## config.mk

```make
export PLATFORM = ihp-sg13g2
export DESIGN_NAME = clint_timer
export DESIGN_NICKNAME = d
export VERILOG_FILES = /design/src/rtl/MemMap.sv /design/src/rtl/clint_mtime_counter.sv /design/src/rtl/clint_timer.sv
export SDC_FILE = /design/constraint.sdc
export NUM_CORES = 1
export LEC_CHECK = 0
export BUFFER_PORTS_ARGS = -buffer_cell sg13g2_buf_1
export CAP_MARGIN = 40
export CELL_PAD_IN_SITES_DETAIL_PLACEMENT = 0
export CELL_PAD_IN_SITES_GLOBAL_PLACEMENT = 1
export CORE_MARGIN = 24
export CORE_UTILIZATION = 35
export DETAILED_ROUTE_END_ITERATION = 7
export GPL_ROUTABILITY_DRIVEN = 0
export HOLD_SLACK_MARGIN = 0.1
export PLACE_DENSITY_LB_ADDON = 0.1
export SLEW_MARGIN = 20
export SYNTH_ARGS = -nofsm -noshare
export SYNTH_HDL_FRONTEND = slang
export SYNTH_SLANG_ARGS = --single-unit
```

## constraint.sdc

```tcl
create_clock -name clk -period 4.3 [get_ports clk]
set_input_delay 0.43 -clock clk [delete_from_list [all_inputs] [get_ports clk]]
set_output_delay 0.43 -clock clk [all_outputs]
set_load 0.03 [all_outputs]
```

## src/rtl/MemMap.sv

```systemverilog
// MemMap: system address map constants and decode helpers shared by the
// data-side address decoder and the devices it serves.
//
// Contents:
//   CLINT_OFFSET / CLINT_END : byte-address window of the CLINT timer
//   clint_reg_e              : register selector inside the CLINT window
//   is_clint(addr)           : 1 when addr is inside the window and word aligned
//   clint_reg(addr)          : register addressed by a legal CLINT address
package MemMap;

    localparam logic [31:0] CLINT_OFFSET = 32'hF000_0000;
    localparam logic [31:0] CLINT_SIZE   = 32'h0000_0010;
    localparam logic [31:0] CLINT_END    = CLINT_OFFSET + CLINT_SIZE;

    typedef enum logic [1:0] {
        MTIME     = 2'd0,
        MTIMEH    = 2'd1,
        MTIMECMP  = 2'd2,
        MTIMECMPH = 2'd3
    } clint_reg_e;

    function automatic logic is_clint(input logic [31:0] addr);
        return (addr >= CLINT_OFFSET) && (addr < CLINT_END) && (addr[1:0] == 2'b00);
    endfunction

    // Only meaningful when is_clint(addr) holds; the window is 16 bytes and
    // word aligned, so the word index is the low offset bits [3:2].
    function automatic clint_reg_e clint_reg(input logic [31:0] addr);
        logic [1:0] word;
        word = addr[3:2] - CLINT_OFFSET[3:2];
        return clint_reg_e'(word);
    endfunction

endpackage

```

## src/rtl/clint_mtime_counter.sv

```systemverilog
// clint_mtime_counter: prescaled 64-bit mtime counter with half-word writes.
//
// Parameters:
//   TICK_DIV  clk cycles per mtime increment (1..65535)
// Ports:
//   clk_i     clock
//   rst_i     synchronous active-high reset (mtime and prescaler to 0)
//   wr_lo_i   write wdata_i into mtime[31:0]
//   wr_hi_i   write wdata_i into mtime[63:32]
//   wdata_i   write data
//   mtime_o   current mtime register value
module clint_mtime_counter #(
    parameter int unsigned TICK_DIV = 1
) (
    input  logic        clk_i,
    input  logic        rst_i,
    input  logic        wr_lo_i,
    input  logic        wr_hi_i,
    input  logic [31:0] wdata_i,
    output logic [63:0] mtime_o
);

    localparam logic [15:0] PRESC_MAX = 16'(TICK_DIV - 1);

    logic [15:0] presc_q, presc_d;
    logic [63:0] mtime_q, mtime_d;
    logic        tick;

    always_comb begin
        tick    = (presc_q == PRESC_MAX);
        presc_d = tick ? '0 : presc_q + 16'd1;
        mtime_d = mtime_q;
        // A write owns the whole cycle: the tick is dropped, including any
        // carry into the half that is not being written. The prescaler keeps
        // running regardless.
        if (wr_lo_i || wr_hi_i) begin
            if (wr_lo_i) mtime_d[31:0]  = wdata_i;
            if (wr_hi_i) mtime_d[63:32] = wdata_i;
        end else if (tick) begin
            mtime_d = mtime_q + 64'd1;
        end
    end

    always_ff @(posedge clk_i) begin
        if (rst_i) begin
            presc_q <= '0;
            mtime_q <= '0;
        end else begin
            presc_q <= presc_d;
            mtime_q <= mtime_d;
        end
    end

    assign mtime_o = mtime_q;

endmodule

```

## src/rtl/clint_timer.sv

```systemverilog
// clint_timer: memory-mapped CLINT timer (mtime / mtimecmp / mtip).
//
// Parameters:
//   TICK_DIV    clk cycles per mtime increment (1..65535)
// Ports:
//   clk         clock
//   reset       synchronous active-high reset
//   req_valid   request present
//   req_ready   device can accept a request (IDLE and not in reset)
//   req_addr    absolute byte address
//   req_wen     1 = write, 0 = read
//   req_wdata   write data
//   resp_valid  one-cycle response pulse, the cycle after acceptance
//   resp_error  illegal address; qualified by resp_valid
//   resp_rdata  read data (0 on error); qualified by resp_valid
//   mtip        registered mtime >= mtimecmp
module clint_timer
    import MemMap::*;
#(
    parameter int unsigned TICK_DIV = 1
) (
    input  logic        clk,
    input  logic        reset,
    input  logic        req_valid,
    output logic        req_ready,
    input  logic [31:0] req_addr,
    input  logic        req_wen,
    input  logic [31:0] req_wdata,
    output logic        resp_valid,
    output logic        resp_error,
    output logic [31:0] resp_rdata,
    output logic        mtip
);

    typedef enum logic {
        IDLE = 1'b0,
        RESP = 1'b1
    } state_e;

    state_e      state_q, state_d;
    logic        resp_error_q, resp_error_d;
    logic [31:0] resp_rdata_q, resp_rdata_d;
    logic [63:0] mtimecmp_q, mtimecmp_d;
    logic        mtip_q, mtip_d;

    logic        accept;
    logic        legal;
    clint_reg_e  reg_sel;
    logic        mtime_wr_lo, mtime_wr_hi;
    logic [63:0] mtime;

    assign req_ready = (state_q == IDLE) && !reset;

    clint_mtime_counter #(
        .TICK_DIV(TICK_DIV)
    ) u_mtime (
        .clk_i   (clk),
        .rst_i   (reset),
        .wr_lo_i (mtime_wr_lo),
        .wr_hi_i (mtime_wr_hi),
        .wdata_i (req_wdata),
        .mtime_o (mtime)
    );

    always_comb begin
        state_d      = state_q;
        resp_error_d = resp_error_q;
        resp_rdata_d = resp_rdata_q;
        mtimecmp_d   = mtimecmp_q;
        mtime_wr_lo  = 1'b0;
        mtime_wr_hi  = 1'b0;

        accept  = req_valid && req_ready;
        legal   = is_clint(req_addr);
        reg_sel = clint_reg(req_addr);

        case (state_q)
            IDLE:    if (accept) state_d = RESP;
            RESP:    state_d = IDLE;
            default: state_d = IDLE;
        endcase

        if (accept) begin
            resp_error_d = !legal;
            resp_rdata_d = '0;
            if (legal) begin
                if (!req_wen) begin
                    // Read data is the pre-edge register value.
                    case (reg_sel)
                        MTIME:     resp_rdata_d = mtime[31:0];
                        MTIMEH:    resp_rdata_d = mtime[63:32];
                        MTIMECMP:  resp_rdata_d = mtimecmp_q[31:0];
                        MTIMECMPH: resp_rdata_d = mtimecmp_q[63:32];
                        default:   resp_rdata_d = '0;
                    endcase
                end else begin
                    case (reg_sel)
                        MTIME:     mtime_wr_lo = 1'b1;
                        MTIMEH:    mtime_wr_hi = 1'b1;
                        MTIMECMP:  mtimecmp_d[31:0]  = req_wdata;
                        MTIMECMPH: mtimecmp_d[63:32] = req_wdata;
                        default:   ;
                    endcase
                end
            end
        end

        mtip_d = (mtime >= mtimecmp_q);
    end

    always_ff @(posedge clk) begin
        if (reset) begin
            state_q      <= IDLE;
            resp_error_q <= 1'b0;
            resp_rdata_q <= '0;
            mtimecmp_q   <= '1;
            mtip_q       <= 1'b0;
        end else begin
            state_q      <= state_d;
            resp_error_q <= resp_error_d;
            resp_rdata_q <= resp_rdata_d;
            mtimecmp_q   <= mtimecmp_d;
            mtip_q       <= mtip_d;
        end
    end

    assign resp_valid = (state_q == RESP);
    assign resp_error = resp_error_q;
    assign resp_rdata = resp_rdata_q;
    assign mtip       = mtip_q;

endmodule

```

==> results by group, run 1 <==
Global routing
  • Vias in the first global route: 10700
  • Total gr overflow: 0
  • Initial antenna violation count: 1
  • First-pass GRT wire length: 76500 um
  • Largest net degree at the start of global routing: 17
  • Overall Global Routing Usage: 7.84%

Finish
  • Share of cells above drive strength 1: 3.43%
  • NumNets Final: 1719
  • Most frequent cells in the layout: buf_1, dfrbpq_1, tiehi
  • Fillcell total: 3748
  • Register Area: 8770 um^2
  • Syn-to-layout area delta: 15.7%
  • Multi-input gate area: 10900 um^2
  • Ant. Diodes: 0
  • Commonest non-fill, non-tap cell in the layout: buf_1

Synthesis
  • Seq/Total Area, Yosys: 41.7%
  • Predominant post-synthesis flop cell: dfrbpq_1
  • Cells after Synth: 1351
  • FF+latch count, synth: 179
  • Area of the mapped netlist: 21000 um^2
  • Synth unique cells: 35
  • Syn Area/Cell: 15.6 um^2
  • YS warnings: 1

Critical path
  • Reg-to-reg endpoint: u_mtime.mtime_o[54]
  • Max FO, Critical Path: 8
  • RR Startpoint: resp_valid
  • CP Launch Type: input port
  • Setup CP Type: in2reg
  • WP data required: 4.55 ns
  • Critical Path End Type: flop
  • Worst R2R Path Depth: 12
  • R2R Setup Slk: 1.81 ns
  • WP data arrival: 2.79 ns

Worst hold path
  • Min-Delay Endpoint: resp_error
  • Hold Startpoint: resp_error
  • Hold Path Class: reg2reg
  • WHS Path Cells: 2

Drt
  • Routed WL: 51000 um
  • Via Count: 10100
  • DRC viols: 0
  • DRT iter0 DRCs: 494
  • Via density: 6.07
  • Post-DR wirelength/cell: 30.7 um
  • Drt first pass iters: 4
  • Antenna-violating nets left: 0

Die
  • Die area: 85900 um^2
  • IO Pins: 104
  • Floorplan die width: 293 um
  • Tap Cells: 0
  • Die H: 293 um
  • Core Area: 59200 um^2
  • Row count: 64
  • Initial core utilization: 35.5%

Clock tree
  • Clock Latency Late Sink: 0.38 ns
  • Cts-stage hold buffer count: 0
  • Clock sinks: 179
  • Clk buf depth: 3
  • H-tree Lvls: 5
  • Post-CTS Resized: 0
  • CTS tree: built
  • Root buf cell: buf_8
  • Post-CTS Setup Inserts: 0
  • Total CTS buffers: 49
  • Clk slew on worst S/H paths: 0.03 ns

STA
  • Max frequency: 394 MHz
  • RSZ-0062 raised after global routing: no
  • Max-fanout violation count: 1
  • # setup viols final: 0
  • Relative slew slack: 75.1%
  • Minimum clock period: 2.54 ns
  • Final WS setup: 1.76 ns
  • Tcrit/Tclk final: 59.1%
  • Hold slack: 0.315 ns
  • Worst Max-Slew Pin Slew: 0.624 ns
  • Setup TNS: 0 ns
  • Slew Limit Fails: 0
  • Final hold viol count: 0
  • Final Skew: 0.00935 ns

Place
  • Setup Slack @ Placement: 1.36 ns
  • Hpwl dp: 40400 um
  • Port buffer count: 103

Pwr
  • Total leakage power: 2280 nW
  • PwrDens: 164 nW/um^2
  • Worst VDD drop: 0.00223 V

Run status
  • Failing checks: max-fanout violations
  • Outcome: finished, violations left

Flow run
  • Max Cap Violations: 0
## how the worst max path moves through the flow
stage,startpoint,end,slack [ns],cells after the start
2_1_floorplan,reset,mtimecmp_q[24],2.13,12
3_3_place_gp,reset,u_mtime.mtime_o[54],1.51,13
3_5_place_dp,reset,u_mtime.mtime_o[54],1.36,13
4_1_cts,reset,u_mtime.mtime_o[54],1.78,13
5_1_grt,resp_valid,u_mtime.mtime_o[54],1.52,12
6_report,reset,u_mtime.mtime_o[54],1.76,13
## metal layers
| layer | global-route usage, % | wire (um) | up-vias | share of wire, % |
|---|---|---|---|---|
| Metal5 | 0 | 0 | - | 0 |
| Metal1 | - | - | 5335 | - |
| Metal4 | 0.181 | 961 | 0 | 1.9 |
| Metal3 | 13.7 | 24600 | 144 | 48 |
| Metal2 | 17.9 | 25500 | 4609 | 50 |
## stage by stage
stage          instances  util (%)  instance area [um^2]  total power, mW
6_report            1662      41.1                 24300             3.99
5_1_grt             1662      41.1                 24300             4.12
4_1_cts             1662      41.1                 24300             4.02
3_5_place_dp        1600      38.4                 22800             2.32
3_3_place_gp        1600      38.4                 22800             2.32
2_1_floorplan       1529         -                 22300             2.27
## critical path: stages
cell	delay (ns)
buf_1	0.15
nor2_1	0.14
nand2_1	0.23
inv_1	0.09
and3_1	0.16
nand4_1	0.41
buf_2	0.24
mux2_1	0.28
buf_1	0.21
buf_1	0.23
o21ai_1	0.08
nor2b_1	0.08
nor3_1	0.07
## registers in the layout (all words and copies together), names as in the netlist
register and flops:
mtimecmp_q 64, mtip 1, resp_error 1, resp_rdata 32, resp_valid 1, u_mtime.mtime_o 64, u_mtime.presc_q 16
## logic make-up after synthesis
group | count (synthesis) | synth area share, %
AND/OR/NAND/NOR | 568 | 24.4
AO/OA/AOI/OAI | 277 | 13.2
buffers and inverters | 188 | 6.49
flip-flops | 179 | 41.7
multiplexers | 96 | 11.3
XOR/XNOR | 42 | 2.90
other | 1 | 0.0345
## Yosys cell counts, drive strengths merged (30+ instances only)
master,number,area (um^2)
nand2,62,454
and2,34,308
o21ai,114,1030
nor3,50,468
mux2,64,1160
or2,73,662
nor2b,43,390
mux4,32,1220
a22oi,52,564
buf,138,1090
nand3,30,272
nor2,125,911
inv,50,272
dfrbpq,179,8770
nand2b,54,490
a21oi,77,699
nor4,32,370
## layout make-up
cell class,count,share of cell area (%)
timing repair buffer,209,6.25
clock buffer,49,6.18
tie,179,5.34
multi-input combinational,983,44.8
sequential,179,36.0
inverter,50,1.12
clock inverter,13,0.291
## power breakdown
group	switching, mW	total, mW	internal, mW
registers	0.00279	2.17	2.17
logic	0.0828	0.130	0.0470
clock network	0.573	1.69	1.11
Note: power is estimated with default switching activity, not from simulation.
==> run 2, diff against run 1 <==
- clock period: 4.3 -> 2.1 ns (I/O delays scaled with it)
==> run 2 against run 1 <==
The run still ends with max-fanout violations unresolved. Critical path depth decreased by 3. Die area stayed put. Sequential power increased by 110%. Core utilization increased by 1.4 points. Non-clock buffer count grew 77. Routed wire length grew 3.9%. Largest power group unchanged. Cell area is 3.3% higher. Largest cell class unchanged. Sequential cell count stayed put. Critical endpoint is now u_mtime.mtime_o[42]. Count of clock-buffer cells in the layout unchanged. Register-to-register slack got worse by 1.6 ns. Highest routed layer is now Metal5. Worst hold slack worse by 0.20 ns. Clock power grew 100%.
==> results by group, run 2 (synthesis results as in run 1) <==
Global routing
  • Vias in the first global route: 11000 (+3.1%)
  • Grt Metal2 use: 19.0% (+1.1 points)
  • Total gr overflow: 0 (unchanged)
  • First-pass GRT wire length: 79700 um (+4.2%)
  • Metal4 usage: 0.0201% (-0.16 points)
  • Overall Global Routing Usage: 8.18% (+0.34 points)
  • Initial antenna violation count: 0 (-1)
  • Metal3 GRT Util: 14.1% (+0.43 points)
  • Largest net degree at the start of global routing: 17 (unchanged)
  • Most Crowded Layer GR: Metal2

Die
  • Core Area: 59200 um^2 (unchanged)
  • Initial core utilization: 35.5% (unchanged)
  • Floorplan die width: 293 um (unchanged)
  • Die H: 293 um (unchanged)
  • Tap Cells: 0 (unchanged)
  • Die area: 85900 um^2 (unchanged)
  • Row count: 64 (unchanged)
  • IO Pins: 104 (unchanged)

Clock tree
  • Clk slew on worst S/H paths: 0.03 ns (about the same)
  • Root buf cell: buf_8
  • Clock sinks: 179 (unchanged)
  • Total CTS buffers: 49 (unchanged)
  • Clock Latency Late Sink: 0.39 ns (about the same)
  • Clk buf depth: 3 (unchanged)
  • CTS tree: built
  • H-tree Lvls: 5 (unchanged)

Pwr
  • Total leakage power: 2240 nW (-1.7%)
  • PwrDens: 326 nW/um^2 (+98%)
  • Worst VDD drop: 0.00562 V (+150%)

Finish
  • Syn-to-layout area delta: 19.5%
  • Most frequent cells in the layout: buf_1, dfrbpq_1, tiehi
  • Fillcell total: 3719 (-0.77%)
  • Commonest non-fill, non-tap cell in the layout: buf_1
  • Finished Layout Cells: 1739 (+4.6%)
  • NumNets Final: 1796 (+4.5%)
  • Multi-input gate area: 10900 um^2 (unchanged)
  • Register Area: 8770 um^2 (unchanged)
  • Share of cells above drive strength 1: 5.29% (+1.9 points)
  • Ant. Diodes: 0 (unchanged)

Critical path
  • CP peak stage delay: 0.26 ns (-0.15 ns)
  • Buffers & Inverters on Critical Path: 2 (-3)
  • WP data required: 2.36 ns (-2.19 ns)
  • Worst path top cell family by delay: simple AND/OR/NAND/NOR gates
  • Crit-path slowest cell: and4_1
  • Critical Path End Type: flop
  • Max FO, Critical Path: 7 (-1)
  • WP data arrival: 2.20 ns (-0.59 ns)
  • Setup CP Type: reg2reg
  • CP Launch Type: flop
  • CP Cell Sequence: and4_1 > and4_1 > buf_1 > and4_1 > nand4_1 > buf_1 > nor2_1 > nand4_1 > a21o_1 > a21oi_1
  • Crit-path most repeated cell: and4_1

STA
  • Tcrit/Tclk final: 92.1%
  • Worst Max-Slew Pin Slew: 0.437 ns (-0.187 ns)
  • # setup viols final: 0 (unchanged)
  • RSZ-0062 raised after global routing: no
  • Final hold viol count: 0 (unchanged)
  • Relative slew slack: 82.6% (+7.4 points)
  • Max frequency: 517 MHz
  • Minimum clock period: 1.93 ns
  • Max-fanout violation count: 1 (unchanged)
  • Slew Limit Fails: 0 (unchanged)
  • Setup TNS: 0 ns (unchanged)
  • Final Skew: 0.00931 ns (-0.0000356 ns)

Run status
  • Outcome: finished, violations left
  • Failing checks: max-fanout violations

Place
  • Hpwl dp: 42200 um (+4.4%)
  • Post-Place Cells: 1669 (+4.3%)
  • Port buffer count: 103 (unchanged)

Drt
  • Via density: 6.04 (-0.42%)
  • Drt first pass iters: 4 (unchanged)
  • Antenna-violating nets left: 0 (unchanged)
  • Via Count: 10500 (+4.2%)
  • DRT iter0 DRCs: 557 (+13%)
  • Routed WL: 53000 um (+3.9%)
  • Post-DR wirelength/cell: 30.5 um (-0.68%)
  • DRC viols: 0 (unchanged)

Flow run
  • Max Cap Violations: 0 (unchanged)

Worst hold path
  • Hold Path Class: in2reg
## run 2: worst min-delay path, delay by kind of cell
kind | cells | cell delay [ns]
buffers and inverters | 1 | 0.11
AOI/OAI and AO/OA | 2 | 0.14
## run 2: what timing repair did
action / CTS / global route
endpoints found under the setup margin: 0 / 2
hold buffers: 7 / 0
hold endpoints to repair: 7 / 0
setup buffers: 0 / 1
resized for setup: 0 / 0
## run 2: layer usage
metal | wire length (um) | part of all wire (%)
Metal5 | 27 | 0.051
Metal4 | 1010 | 1.9
Metal3 | 25600 | 48
Metal2 | 26400 | 50
## run 2: final timing paths
| kind | endpoint | slack, ns | from | depth (start not counted) |
|---|---|---|---|---|
| setup / recovery | u_mtime.mtime_o[42] | 0.17 | u_mtime.mtime_o[15] | 10 |
| hold / removal | u_mtime.mtime_o[63] | 0.12 | req_wdata[31] | 3 |
| setup reg to reg | u_mtime.mtime_o[42] | 0.17 | u_mtime.mtime_o[15] | 10 |
| hold reg to reg | resp_rdata[25] | 0.32 | resp_rdata[25] | 2 |
## run 2: through the flow
| stage | cell area [um^2] | hold WS [ns] | utilization [%] | setup slack (ns) | power, mW |
|---|---|---|---|---|---|
| global placement | 23400 | 0.309 | 39.6 | 0.0540 | 4.76 |
| floorplan | 22300 | 0.295 | - | 0.147 | 4.66 |
| CTS | 25100 | 0.101 | 42.4 | 0.167 | 8.24 |
| global route | 25100 | 0.106 | 42.4 | 0.0155 | 8.43 |
| finish | 25100 | 0.115 | 42.4 | 0.166 | 8.19 |
| detailed placement | 23400 | 0.310 | 39.6 | 0.0454 | 4.76 |
## run 2: power by group
group	internal, mW	switching (mW)
Sequential	4.44	0.00250
Combinational	0.105	0.176
Clock	2.28	1.17
## run 2: final cells by class
class                           instances  area share (%)
Clock buffer                           49            5.98
Inverter                               50            1.08
Clock inverter                         13           0.282
Sequential cell                       179            34.9
Timing Repair Buffer                  286            9.25
Tie cell                              179            5.17
Multi-Input combinational cell        983            43.3
==> run 3, diff against run 2 <==
- CORE_UTILIZATION: 35 -> 49
- clock period: 2.1 -> 1.9 ns (I/O delays scaled with it)
==> run 3 against run 2 <==
The flow still finishes with violations (max-fanout violations). Core utilization is 18 points higher. Final cell count rose by 0.75%. Clock skew shrank 0.0012 ns. Register-to-register slack worse by 0.08 ns. Cell area up 1.1%. Sequential cell count unchanged. First-iteration DRC count fell by 11%. Die area down 24%. Via count rose by 0.33%. Sequential share of layout area is 0.38 points lower. Count of clock-buffer cells in the layout is the same. Critical endpoint is now u_mtime.mtime_o[49].
==> results by group, run 3 (synthesis results as in run 1) <==
Flow run
  • Max Cap Violations: 0 (unchanged)

Critical path
  • Crit-path slowest cell: nor3_2
  • WP data arrival: 2.06 ns (-0.14 ns)
  • CP Launch Type: flop
  • Critical Path End Type: flop
  • WP data required: 2.14 ns (-0.22 ns)
  • Setup CP Type: reg2reg
  • R2R Setup Slk: 0.09 ns (-0.08 ns)
  • Crit path from: u_mtime.mtime_o[2]
  • Max FO, Critical Path: 8 (+1)
  • RR Startpoint: u_mtime.mtime_o[2]
  • CP peak stage delay: 0.20 ns (-0.06 ns)
  • CP Cell Sequence: nand3_1 > nor3_2 > nand4_1 > buf_2 > buf_1 > nor2_1 > nand3_1 > buf_4 > nor4_1 > o21ai_1 > a21oi_1
  • Crit-path most repeated cell: nand3_1

Drt
  • Drt first pass iters: 5 (+1)
  • Via density: 6.02 (-0.41%)
  • Routed WL: 48800 um (-8.0%)
  • Post-DR wirelength/cell: 27.8 um (-8.7%)
  • DRC viols: 0 (unchanged)
  • Via Count: 10500 (+0.33%)
  • DRT iter0 DRCs: 498 (-11%)
  • Antenna-violating nets left: 0 (unchanged)

Die
  • Die area: 65100 um^2 (-24%)
  • Row count: 54 (-16%)
  • IO Pins: 104 (unchanged)
  • Floorplan die width: 255 um (-13%)
  • Tap Cells: 0 (unchanged)
  • Initial core utilization: 49.8% (+14 points)
  • Die H: 255 um (-13%)
  • Core Area: 42200 um^2 (-29%)

Pwr
  • Overall power: 9.04 mW (+10%)
  • Total leakage power: 1180 nW (-47%)
  • Worst VDD drop: 0.0146 V (+160%)
  • PwrDens: 356 nW/um^2 (+9.2%)

Global routing
  • Initial antenna violation count: 0 (unchanged)
  • First-pass GRT wire length: 74700 um (-6.2%)
  • Largest net degree at the start of global routing: 17 (unchanged)
  • Vias in the first global route: 10800 (-1.9%)
  • Total gr overflow: 0 (unchanged)
  • Overall Global Routing Usage: 9.88% (+1.7 points)

Clock tree
  • Total CTS buffers: 49 (unchanged)
  • Clock sinks: 179 (unchanged)
  • CTS tree: built
  • Clk buf depth: 3 (unchanged)
  • Clk slew on worst S/H paths: 0.03 ns (about the same)
  • Clock Latency Late Sink: 0.38 ns (about the same)
  • Root buf cell: buf_8
  • H-tree Lvls: 5 (unchanged)

Finish
  • Syn-to-layout area delta: 20.8%
  • Share of cells above drive strength 1: 6.22% (+0.93 points)
  • Ant. Diodes: 0 (unchanged)
  • Fin area: 25400 um^2 (+1.1%)
  • NumNets Final: 1809 (+0.72%)
  • Commonest non-fill, non-tap cell in the layout: buf_1
  • Core Util, Final: 60.2% (+18 points)
  • Most frequent cells in the layout: buf_1, dfrbpq_1, tiehi

Worst hold path
  • Hold Startpoint: req_wdata[14]
  • Hold Path Class: in2reg

Run status
  • Outcome: finished, violations left
  • Failing checks: max-fanout violations

Place
  • Port buffer count: 103 (unchanged)
  • Setup Slack @ Placement: -0.00561 ns (-0.0511 ns)
  • Hpwl dp: 38900 um (-7.7%)
  • Area after DPL: 23600 um^2 (+0.60%)

STA
  • Worst Max-Slew Pin Slew: 0.430 ns (-0.00734 ns)
  • Slew Limit Fails: 0 (unchanged)
  • Final WS setup: 0.0869 ns (-0.0786 ns)
  • Setup TNS: 0 ns (unchanged)
  • Minimum clock period: 1.81 ns (-0.121 ns)
  • Tcrit/Tclk final: 95.4% (+3.3 points)
  • Final hold viol count: 0 (unchanged)
  • Max frequency: 552 MHz (+6.7%)
  • Relative slew slack: 82.9% (+0.29 points)
  • Final Skew: 0.00814 ns (-0.00117 ns)
  • Max-fanout violation count: 1 (unchanged)
  • # setup viols final: 0 (unchanged)
==> run 3: changes by cell type in the layout (fill, tap and decap cells not counted), moves of 2 or more <==
| cell | before | now |
|---|---|---|
| nor2_1 | 124 | 122 |
| buf_1 | 242 | 236 |
| dlygate4sd3_1 | 7 | 13 |
| buf_8 | 39 | 43 |
| buf_2 | 25 | 28 |
| buf_4 | 6 | 12 |
| nor2_2 | 1 | 3 |
==> run 3: final cells by class <==
class                   instances  area, um^2
inverters                      50         274
repair buffers                299        2590
multi-input cells             983       10900
tie cells                     179        1300
flip-flops and latches        179        8770
clock buffers                  49        1500
fillers                      2285       16800
clock inverters                13        70.8
==> run 3: final timing paths <==
path,to,cells after the start
worst max register to register,u_mtime.mtime_o[49],11
worst max-delay path,u_mtime.mtime_o[49],11
worst min register to register,resp_rdata[2],2
worst min-delay path,u_mtime.mtime_o[46],3
==> run 3: through the flow <==
stage,std cells,hold WS [ns]
after floorplan,1529,0.295
after global placement,1674,0.307
after detailed placement,1674,0.310
after CTS,1748,0.103
after global routing,1752,0.112
final,1752,0.125
==> run 3: critical path, delay by kind of cell (launching register included) <==
family | cells | cell delay, ns
flip-flops | 1 | 0.18
buffers and inverters | 3 | 0.39
AND/OR/NAND/NOR | 6 | 0.96
AO/OA/AOI/OAI | 2 | 0.17
==> run 3: timing repair <==
action | in CTS | in global routing
hold buffers | 12 | 1
setup buffers | 0 | 3
endpoints found under the hold margin | 12 | 1
setup endpoints to repair | 0 | 16
resized for setup | 0 | 4
==> run 3: layer usage <==
| metal | up-vias | track usage (%) | wire (um) | part of all wire (%) |
|---|---|---|---|---|
| Metal5 | - | 0 | 4 | 0.0082 |
| Metal3 | 238 | 16.5 | 22900 | 47 |
| Metal2 | 4789 | 23.7 | 24600 | 50 |
| Metal4 | 2 | 0.0400 | 1300 | 2.7 |
| Metal1 | 5517 | - | - | - |
==> run 3: report_power, final <==
group	internal [mW]	switching, mW
Clock	2.52	1.28
Sequential	4.91	0.00257
Combinational	0.122	0.193
Total	7.55	1.48
